===== src/rtl/sar_search.sv =====
// Successive-approximation controller: binary-searches the target held on the
// opposite operand of a G/L/E comparator, MSB first, then verifies the result.
module sar_search #(
  parameter int WIDTH = 5,
  parameter int IDX_W = 3
) (
  input  logic             clk,
  input  logic             rst,
  input  logic             start,
  input  logic             cmp_g,
  input  logic             cmp_l,
  input  logic             cmp_e,
  output logic [WIDTH-1:0] trial,
  output logic             busy,
  output logic             done,
  output logic [WIDTH-1:0] result,
  output logic             found,
  output logic             err
);

  typedef enum logic [1:0] {IDLE, TEST, VERIFY} state_t;

  state_t           state, state_n;
  logic [IDX_W-1:0] idx, idx_n;
  logic [WIDTH-1:0] trial_n, result_n;
  logic             acc, acc_n;
  logic             done_n, found_n, err_n;
  logic             keep, bad;

  // A bit survives unless the comparator says the target is below the trial;
  // bad flags any sample that is not exactly one-hot.
  assign keep = cmp_g | cmp_e;
  assign bad  = ~((cmp_g ^ cmp_l ^ cmp_e) & ~(cmp_g & cmp_l & cmp_e));
  assign busy = (state != IDLE);

  always_comb begin
    state_n  = state;
    idx_n    = idx;
    trial_n  = trial;
    acc_n    = acc;
    result_n = result;
    found_n  = found;
    err_n    = err;
    done_n   = 1'b0;
    case (state)
      IDLE: begin
        trial_n = '0;
        if (start) begin
          state_n          = TEST;
          idx_n            = IDX_W'(WIDTH - 1);
          trial_n[WIDTH-1] = 1'b1;
          acc_n            = 1'b0;
        end
      end
      TEST: begin
        acc_n        = acc | bad;
        trial_n[idx] = keep;
        if (idx != '0) begin
          trial_n[idx - 1'b1] = 1'b1;
          idx_n               = idx - 1'b1;
        end else begin
          state_n = VERIFY;
        end
      end
      VERIFY: begin
        result_n = trial;
        found_n  = cmp_e;
        err_n    = acc | bad;
        done_n   = 1'b1;
        trial_n  = '0;
        state_n  = IDLE;
      end
      default: begin
        state_n = IDLE;
        trial_n = '0;
      end
    endcase
  end

  always_ff @(posedge clk or posedge rst) begin
    if (rst) begin
      state  <= IDLE;
      idx    <= '0;
      trial  <= '0;
      acc    <= 1'b0;
      result <= '0;
      found  <= 1'b0;
      err    <= 1'b0;
      done   <= 1'b0;
    end else begin
      state  <= state_n;
      idx    <= idx_n;
      trial  <= trial_n;
      acc    <= acc_n;
      result <= result_n;
      found  <= found_n;
      err    <= err_n;
      done   <= done_n;
    end
  end

endmodule


===== config.mk =====
export PLATFORM = asap7
export DESIGN_NAME = sar_search
export DESIGN_NICKNAME = d
export VERILOG_FILES = /design/src/rtl/sar_search.sv
export SDC_FILE = /design/constraint.sdc
export NUM_CORES = 1
export LEC_CHECK = 0
export ABC_AREA = 1
export BUFFER_PORTS_ARGS = -buffer_cell BUFx2_ASAP7_75t_R
export CAP_MARGIN = 30
export CORE_MARGIN = 1.5
export CORE_UTILIZATION = 40
export CORNER = TC
export DETAILED_ROUTE_END_ITERATION = 6
export RECOVER_POWER = 25
export SYNTH_ARGS = -nofsm -noshare
export SYNTH_HDL_FRONTEND = slang
export SYNTH_SLANG_ARGS = --single-unit
export TNS_END_PERCENT = 30

===== constraint.sdc =====
# times in ps, capacitances in fF
create_clock -name clk -period 270 [get_ports clk]
set_input_delay 27 -clock clk [delete_from_list [all_inputs] [get_ports clk]]
set_output_delay 27 -clock clk [all_outputs]
set_load 2 [all_outputs]

==> metrics, run 1 <==
clock latency on the worst-skew pair approximately 47 ps; Post-Layout Cell Count slightly below 200; WL final between 200 and 300 um; syn avg cell area around 0.14 um^2; post-DR vias/cell 5.04; Global Route M2 Usage ~8.4%; Worst-Margin Slew 163 ps; Seq/Total Area, Yosys 45.2%; Max Fclk roughly 4200 MHz; share of cells above drive strength 1 approximately a quarter; WP data required approximately 240 ps; CTS H-tree depth 1; Post-DP HPWL approximately 200 um; final net count between 150 and 200; area growth from synthesis to layout 21.3%; max-slew violations 0; Worst-path clk slew 34 ps; peak supply drop 5.86 mV; Post-synth top cells INVx1, DFFASRHQNx1, NOR2x1; DRC viols 0; Min Clock Period, post-route around 240 ps; delay-heaviest family, CP flip-flops; GP Congestion between 0.4 and 0.5; total CTS buffers 3; Post-CTS Setup Repair Bufs 0; crit path buf inv count 2; first-pass GRT wire length 438 um; clk buf depth 2; DR WL/cell about 1.3 um; DIE HEIGHT between 9 and 10 um; CP Cell Sequence AND2x2 > INVx1 > BUFx2; cell area after synthesis roughly 16 um^2; Area contributors post-synth DFFASRHQNx1, NOR2x1, AOI21x1; CTS tree done; Netlist cell types 25; Worst Hold Class input pin to flip-flop; Power per Cell Area 24,200 mW/mm^2; Initial Util 42.8%; WHS approximately 11 ps; gr ovfl total 0; share of the synthesized area in the top cell type between 40% and 50%; Worst Setup End Kind output port; Final ANT Viol Nets 0; Critical-path top delay cell DFFASRHQNx1; Fin Setup TNS 0 ps; Starting DRT DRC Count 4; # fillers a little over 200; Worst Skew around 4.4 ps; status finished, final reports clean; Max-slew headroom between 40% and 50%; die area between 80 and 90 um^2; leading area contributor after synthesis DFFASRHQNx1; port bufs 19; M4 usage under 10%; count leader, synth INVx1; final hold viol count 0; register bit total from synthesis 19; RSZ-0062 raised after global routing false; gr busiest metal M2; CTS root buffer BUFx2; Die Span X 9.31 um; Data arrival, critical path 212 ps; largest net degree at the start of global routing 20; vias in the first global route 949; I/O pin count 20; Final setup violation count 0; cell count after synthesis around 110; Total GRT Usage a little under 4%; Crit Path Class flip-flop to output port; # diodes 0; CP peak stage delay ~96 ps; fin crit share around nine tenths; GRT M3 Usage under 10%; LEAKAGE around 12 nW; Synth async-reset ratio between 90% and 100%; Core ar. 37.2 um^2; critical path launch point type flip-flop; CTS Sinks 19; Max Cap Viol 0; drt pass-1 iters 2; row cnt 22; post-cts sizing count 0; Yosys warning count 1; placed insts between 150 and 200; top_reg_cell synth DFFASRHQNx1; via count approximately 1,000; CP Max Fanout 6
-- metrics by stage --
stage / power, mW / cell area [um^2] / utilization (%) / worst slack (ps)
3_3_place_gp: 0.421 / 18.8 / 50.6 / 63.1
3_5_place_dp: 0.422 / 18.8 / 50.6 / 59.6
2_1_floorplan: 0.386 / 16.7 / - / 71.5
6_report: 0.469 / 19.3 / 52.0 / 31.4
5_1_grt: 0.493 / 19.3 / 52.0 / 22.5
4_1_cts: 0.474 / 19.3 / 52.0 / 30.4
-- cells in the final DEF, fill, tap and decap left out, types with 2 or more instances in the layout --
master,instances
OAI21x1,8
INVx2,2
INVx1,20
DFFASRHQNx1,19
BUFx2,23
NAND3x1,2
NOR2x1,14
AOI21x1,8
TIEHIx1,19
NOR2x2,2
NAND2x1,10
AO21x1,7
AND3x1,2
OR3x1,3
NAND2x2,2
AND2x2,3
-- layer usage --
metal | up-vias | routed length (um)
M4 | 12 | 17
M6 | 0 | 0
M7 | - | 0
M1 | 408 | -
M5 | 0 | 11
M2 | 537 | 104
M3 | 36 | 119
-- path summary, 6_finish.rpt --
kind / endpoint / depth (start not counted) / slack, ps / startpoint
worst max register to register: result[1] / 3 / 58 / state[1]
max in group asynchronous: idx[2] / 2 / 225 / rst
worst min register to register: err / 3 / 69 / err
worst min-delay path: err / 4 / 11 / cmp_l
min in group asynchronous: done / 2 / 13 / rst
worst max-delay path: busy / 3 / 31 / state[1]
-- worst min-delay path, stage by stage --
cell	delay (ps)
BUFx2	15
NAND2x1	10
AOI21x1	16
AOI21x1	10
-- flip-flops by register name, summed over array words and instances (netlist names) --
signal,count
done,1
found,1
err,1
result,5
acc,1
trial,5
state,2
idx,3
-- layout make-up --
type / count / area (um^2) / share of cell area (%)
Clock buffer: 4 / 0.423 / 2.19
Inverter: 25 / 1.27 / 6.56
Multi-Input combinational cell: 66 / 6.87 / 35.5
Sequential cell: 19 / 7.20 / 37.3
Tap cell: 44 / 1.28 / 6.64
Tie cell: 19 / 0.831 / 4.30
Timing Repair Buffer: 20 / 1.46 / 7.54
-- report_power, final --
part | leakage [nW] | switching (mW) | internal, mW
combinational | 7.96 | 0.149 | 0.0997
sequential | 3.10 | 0.0406 | 0.126
clock | 0.512 | 0.0263 | 0.0270
-- cell families after synthesis --
kind of cell / synth area share, %
buf+inv: 11.4
compound gates: 18.8
flops: 45.2
other cells: 0.274
simple gates: 24.2
-- what timing repair did --
action,CTS,global route
hold buffers,1,0
endpoints found under the hold margin,1,0
setup endpoints to repair,0,0
No activity file was read; power rests on OpenSTA's default activity.
==> run 2, diff against run 1 <==
--- a/config.mk
+++ b/config.mk
@@ -12,7 +12,7 @@
 export CORE_UTILIZATION = 40
 export CORNER = TC
 export DETAILED_ROUTE_END_ITERATION = 6
-export RECOVER_POWER = 25
+export RECOVER_POWER = 100
 export SYNTH_ARGS = -nofsm -noshare
 export SYNTH_HDL_FRONTEND = slang
 export SYNTH_SLANG_ARGS = --single-unit
==> run 2 against run 1 <==
  * Largest power group unchanged
  * Final cell count unchanged
  * Worst hold slack better by 0.052 ps
  * Total power is 1.2% lower
  * Clock skew increased by 0.20 ps
  * Sequential cell count unchanged
==> metrics, run 2 (synthesis gave the netlist of run 1 again) <==
status finished, final reports clean (unchanged); DP Worst Slack 59.6 ps (unchanged); area growth from synthesis to layout 20.4% (was 21.3%); Core ar. 37.2 um^2 (unchanged); Max-slew headroom 49.0% (was 48.9%); first-pass GRT wire length 438 um (unchanged); DR WL/cell 1.29 um (was 1.28 um); I/O pin count 20 (unchanged); Min Clock Period, post-route 239 ps (about the same); commonest non-fill, non-tap cell in the layout BUFx2 (unchanged); Total GRT Usage 3.91% (unchanged); # diodes 0 (unchanged); total CTS buffers 3 (unchanged); Die Span X 9.31 um (unchanged); Worst-path clk slew 34 ps (about the same); hold path startpoint cmp_l (unchanged); final hold viol count 0 (unchanged); DIE HEIGHT 9.31 um (unchanged); hold path endpoint err (unchanged); M2 Wirelength 104 um (unchanged); Detail Route M4 WL 17 um (unchanged); CTS root buffer BUFx2 (unchanged); die area 86.7 um^2 (unchanged); worst r2r dst err (was result[1]); row cnt 22 (unchanged); CTS H-tree depth 1 (unchanged); Worst Skew 4.58 ps (was 4.38 ps); vias in the first global route 949 (unchanged); Worst-Margin Slew 163 ps (about the same); Max Fclk 4180 MHz (was 4190 MHz); Post-DP HPWL 205 um (unchanged); clk buf depth 2 (unchanged); via count 1,007 (was 993); largest net degree at the start of global routing 20 (unchanged); Fin Setup TNS 0 ps (unchanged); CTS tree done (unchanged); critical path launch point type flip-flop (unchanged); CTS Sinks 19 (unchanged); worst setup margin 30.7 ps (was 31.4 ps); share of cells above drive strength 1 22.9% (was 25.5%); DRC viols 0 (unchanged); Worst Hold Class input pin to flip-flop (unchanged); max-slew violations 0 (unchanged); LEAKAGE 11.4 nW (was 11.6 nW); final net count 160 (unchanged); Hold Path Depth 4 (unchanged); Post-CTS Hold Fix Bufs 1 (unchanged); WP data required 301 ps (was 243 ps); post-DR vias/cell 5.11 (was 5.04); GP Congestion 0.470 (unchanged); Initial Util 42.8% (unchanged); FF-to-FF Start state[1] (unchanged); port bufs 19 (unchanged); # fillers 204 (was 205); Power per Cell Area 24,100 mW/mm^2 (was 24,200 mW/mm^2); drt pass-1 iters 2 (unchanged); gr ovfl total 0 (unchanged); Post-CTS Setup Repair Bufs 0 (unchanged); Data arrival, critical path 270 ps (was 212 ps); RSZ-0062 raised after global routing false (unchanged); fin crit share 88.6% (was 88.4%); Crit Path Class flip-flop to flip-flop (was flip-flop to output port); Starting DRT DRC Count 4 (unchanged); clock latency on the worst-skew pair 47 ps (about the same); WL final 254 um (was 253 um); most frequent cells in the layout BUFx2, INVx1, DFFASRHQNx1, TIEHIx1, NOR2x1 (unchanged); post-cts sizing count 0 (unchanged); Final ANT Viol Nets 0 (unchanged); peak supply drop 5.82 mV (was 5.86 mV); Final setup violation count 0 (unchanged); Worst Setup End Kind flip-flop (was output port); WL M3 120 um (was 119 um); top flop regs result (5), trial (5), idx (3) (unchanged); Reg2Reg Depth 3 (unchanged); CP Max Fanout 15 (was 6); R2R Setup Slk 31 ps (was 58 ps); Max Cap Viol 0 (unchanged)
## run 2: cell count changes in the layout (fill, tap and decap cells not counted)
cell and change:
NOR2x1 +1, NOR2x2 -1, INVx2 -2, INVx1 +2, NAND2x1 +1, NAND2x2 -1
## run 2: layout make-up
class                           count  area (um^2)  share of cell area [%]
Clock buffer                        4        0.423                    2.20
Multi-Input combinational cell     66         6.75                    35.2
Inverter                           25         1.24                    6.46
Timing Repair Buffer               20         1.46                    7.60
Sequential cell                    19         7.20                    37.5
Tie cell                           19        0.831                    4.33
Tap cell                           44         1.28                    6.69
## run 2: how the worst max path moves through the flow
stage               depth (start not counted)  slack, ps        to  startpoint
finish                                      3         31       err    state[1]
global route                                3         19       err    state[1]
CTS                                         3         30      busy    state[1]
detailed placement                          5         60  trial[0]      idx[1]
global placement                            5         63  trial[3]      idx[2]
floorplan                                   5         71  trial[0]      idx[1]
## run 2: per-layer routing
layer  track usage, %  share of wire (%)  vias up
M3               7.20                 47       34
M4               1.68                6.7       12
M5               1.93                4.3        0
M2               8.42                 41      553
M7                  0                  0        -
M1                  -                  -      408
M6                  0                  0        0
## run 2: worst max-delay path: stages, from the launching register on
cell	delay, ps
DFFASRHQNx1	92
NOR2x1	79
NOR2x1	31
AOI21x1	17
## run 2: stage by stage
step / cell area [um^2] / std cells / hold slack [ps] / power, mW / utilization, %
floorplan: 16.7 / 132 / 34.9 / 0.386 / -
global placement: 18.8 / 192 / 55.8 / 0.421 / 50.6
detailed placement: 18.8 / 192 / 56.2 / 0.422 / 50.6
CTS: 19.3 / 197 / 9.80 / 0.474 / 52.0
global route: 19.2 / 197 / 8.37 / 0.488 / 51.6
finish: 19.2 / 197 / 11.0 / 0.463 / 51.6
## run 2: power breakdown
group	total (mW)	switching [mW]	leakage, nW	internal (mW)
clock	0.0531	0.0262	0.512	0.0270
sequential	0.165	0.0384	3.10	0.126
combinational	0.245	0.147	7.79	0.0982
==> run 3, diff against run 2 <==
--- a/config.mk
+++ b/config.mk
@@ -7,10 +7,11 @@
 export LEC_CHECK = 0
 export ABC_AREA = 1
 export BUFFER_PORTS_ARGS = -buffer_cell BUFx2_ASAP7_75t_R
-export CAP_MARGIN = 30
+export CAP_MARGIN = 10
 export CORE_MARGIN = 1.5
 export CORE_UTILIZATION = 40
 export CORNER = TC
+export CTS_BUF_LIST = BUFx16f_ASAP7_75t_R
 export DETAILED_ROUTE_END_ITERATION = 6
 export RECOVER_POWER = 100
 export SYNTH_ARGS = -nofsm -noshare
==> run 3 against run 2 <==
  * Via count decreased by 0.40%
  * Combinational power about the same
  * Clock-buffer cell count decreased by 1
  * Final cell count decreased by 0.51%
  * Non-clock buffer count decreased by 1
  * Critical endpoint is now trial[3]
  * Largest cell class unchanged
  * Global-route usage about the same
  * Highest routed layer unchanged
  * Worst setup slack improved by 13 ps
  * Routed wire length increased by 0.79%
  * Clock power increased by 110%
  * Register-to-register slack improved by 13 ps
  * Sequential power about the same
  * Clock skew decreased by 2.7 ps
==> metrics, run 3 (synthesis gave the netlist of run 1 again) <==
CTS Sinks 19 (unchanged); fin crit share 83.9% (was 88.6%); gr ovfl total 0 (unchanged); Max Cap Viol 0 (unchanged); commonest non-fill, non-tap cell in the layout INVx1 (was BUFx2); status finished, final reports clean (unchanged); largest net degree at the start of global routing 20 (unchanged); post-DR vias/cell 5.12 (was 5.11); WHS 16.9 ps (was 11.0 ps); Die Span X 9.31 um (unchanged); area growth from synthesis to layout 23.6% (was 20.4%); post-cts sizing count 0 (unchanged); WP data required 287 ps (was 301 ps); CTS root buffer BUFx16f (was BUFx2); Total GRT Usage 3.96% (was 3.91%); Crit Path Class flip-flop to flip-flop (unchanged); Max-slew headroom 48.9% (was 49.0%); die area 86.7 um^2 (unchanged); row cnt 22 (unchanged); GP Congestion 0.470 (unchanged); # diodes 0 (unchanged); most frequent cells in the layout INVx1, DFFASRHQNx1, TIEHIx1, BUFx2, NOR2x1 (was BUFx2, INVx1, DFFASRHQNx1, TIEHIx1, NOR2x1); Max Fclk 4410 MHz (was 4180 MHz); clk buf depth 2 (unchanged); Worst-Margin Slew 164 ps (was 163 ps); port bufs 19 (unchanged); Worst Setup End Kind flip-flop (unchanged); Worst Skew 1.84 ps (was 4.58 ps); Final setup violation count 0 (unchanged); max-slew violations 0 (unchanged); Post-DP HPWL 205 um (unchanged); critical path launch point type flip-flop (unchanged); CP Max Fanout 8 (was 15); CTS H-tree depth 1 (unchanged); share of cells above drive strength 1 22.4% (was 22.9%); fin area 19.7 um^2 (was 19.2 um^2); Power per Cell Area 26,400 mW/mm^2 (was 24,100 mW/mm^2); Core ar. 37.2 um^2 (unchanged); peak supply drop 6.07 mV (was 5.82 mV); Post-CTS Hold Fix Bufs 0 (was 1); Worst Setup SP idx[2] (was state[1]); Hold Path Depth 2 (was 4); Reg2Reg Depth 5 (was 3); DRC viols 0 (unchanged); DP Worst Slack 59.6 ps (unchanged); I/O pin count 20 (unchanged); final hold viol count 0 (unchanged); final net count 159 (was 160); Starting DRT DRC Count 6 (was 4); LEAKAGE 12.3 nW (was 11.4 nW); vias in the first global route 957 (was 949); clock latency on the worst-skew pair 37 ps (was 47 ps); RSZ-0062 raised after global routing false (unchanged); DR WL/cell 1.31 um (was 1.29 um); WL final 256 um (was 254 um); Data arrival, critical path 244 ps (was 270 ps); top flop regs result (5), trial (5), idx (3) (unchanged); worst setup margin 43.4 ps (was 30.7 ps); Worst-path clk slew 10 ps (was 34 ps); Worst Hold Class input pin to flip-flop (unchanged); hold path startpoint cmp_e (was cmp_l); DIE HEIGHT 9.31 um (unchanged); drt pass-1 iters 2 (unchanged); FF-to-FF Start idx[2] (was state[1]); Min Clock Period, post-route 227 ps (was 239 ps); total CTS buffers 3 (unchanged); Fin Setup TNS 0 ps (unchanged); Initial Util 42.8% (unchanged); Final ANT Viol Nets 0 (unchanged); first-pass GRT wire length 441 um (was 438 um); Post-CTS Setup Repair Bufs 0 (unchanged); Post-DP Area 18.8 um^2 (unchanged); CTS tree done (unchanged); via count 1,003 (was 1,007)
## run 3: cell types whose count changed in the layout (fill, tap and decap cells not counted)
cell,previous run,this run
NOR2x2,1,2
INVx1,22,23
INVx2,0,1
BUFx10,1,0
BUFx2,23,19
BUFx16f,0,3
NOR2x1,15,14
INVx6,1,0
## run 3: critical path: stages, from the launching register on
cell	delay [ps]
DFFASRHQNx1	79
INVx1	47
OR3x1	44
INVx1	13
NOR2x1	12
NOR2x1	13
## run 3: worst paths after layout
kind | endpoint | slack (ps)
setup / recovery | trial[3] | 43
min in group asynchronous | done | 29
hold / removal | found | 17
max in group asynchronous | idx[2] | 212
hold reg to reg | err | 71
setup reg to reg | trial[3] | 43
## run 3: area by class of cell
class	count	area [um^2]
multi-input cells	66	6.81
clock buffers	3	0.962
well taps	44	1.28
tie cells	19	0.831
clock inverters	1	0.0583
inverters	25	1.17
repair buffers	19	1.39
flip-flops and latches	19	7.20
fillers	201	17.5
## run 3: routing by layer
metal  up-vias  part of all wire (%)  routed length (um)  GRT usage [%]
M1         406                     -                   -              -
M2         553                    42                 107           8.46
M3          32                    46                 119           7.16
M4          12                   6.6                  17           1.96
M5           0                   4.3                  11           1.93
M6           0                     0                   0              0
M7           -                     0                   0              0
## run 3: report_power, final
part / total [mW] / internal, mW / switching, mW
clock network: 0.111 / 0.0778 / 0.0328
logic: 0.245 / 0.0971 / 0.148
registers: 0.164 / 0.128 / 0.0365
total: 0.520 / 0.303 / 0.218
## run 3: through the flow
step,utilization [%],std cells,power [mW]
2_1_floorplan,-,132,0.386
3_3_place_gp,50.6,192,0.421
3_5_place_dp,50.6,192,0.422
4_1_cts,53.4,196,0.534
5_1_grt,52.9,196,0.546
6_report,52.9,196,0.520
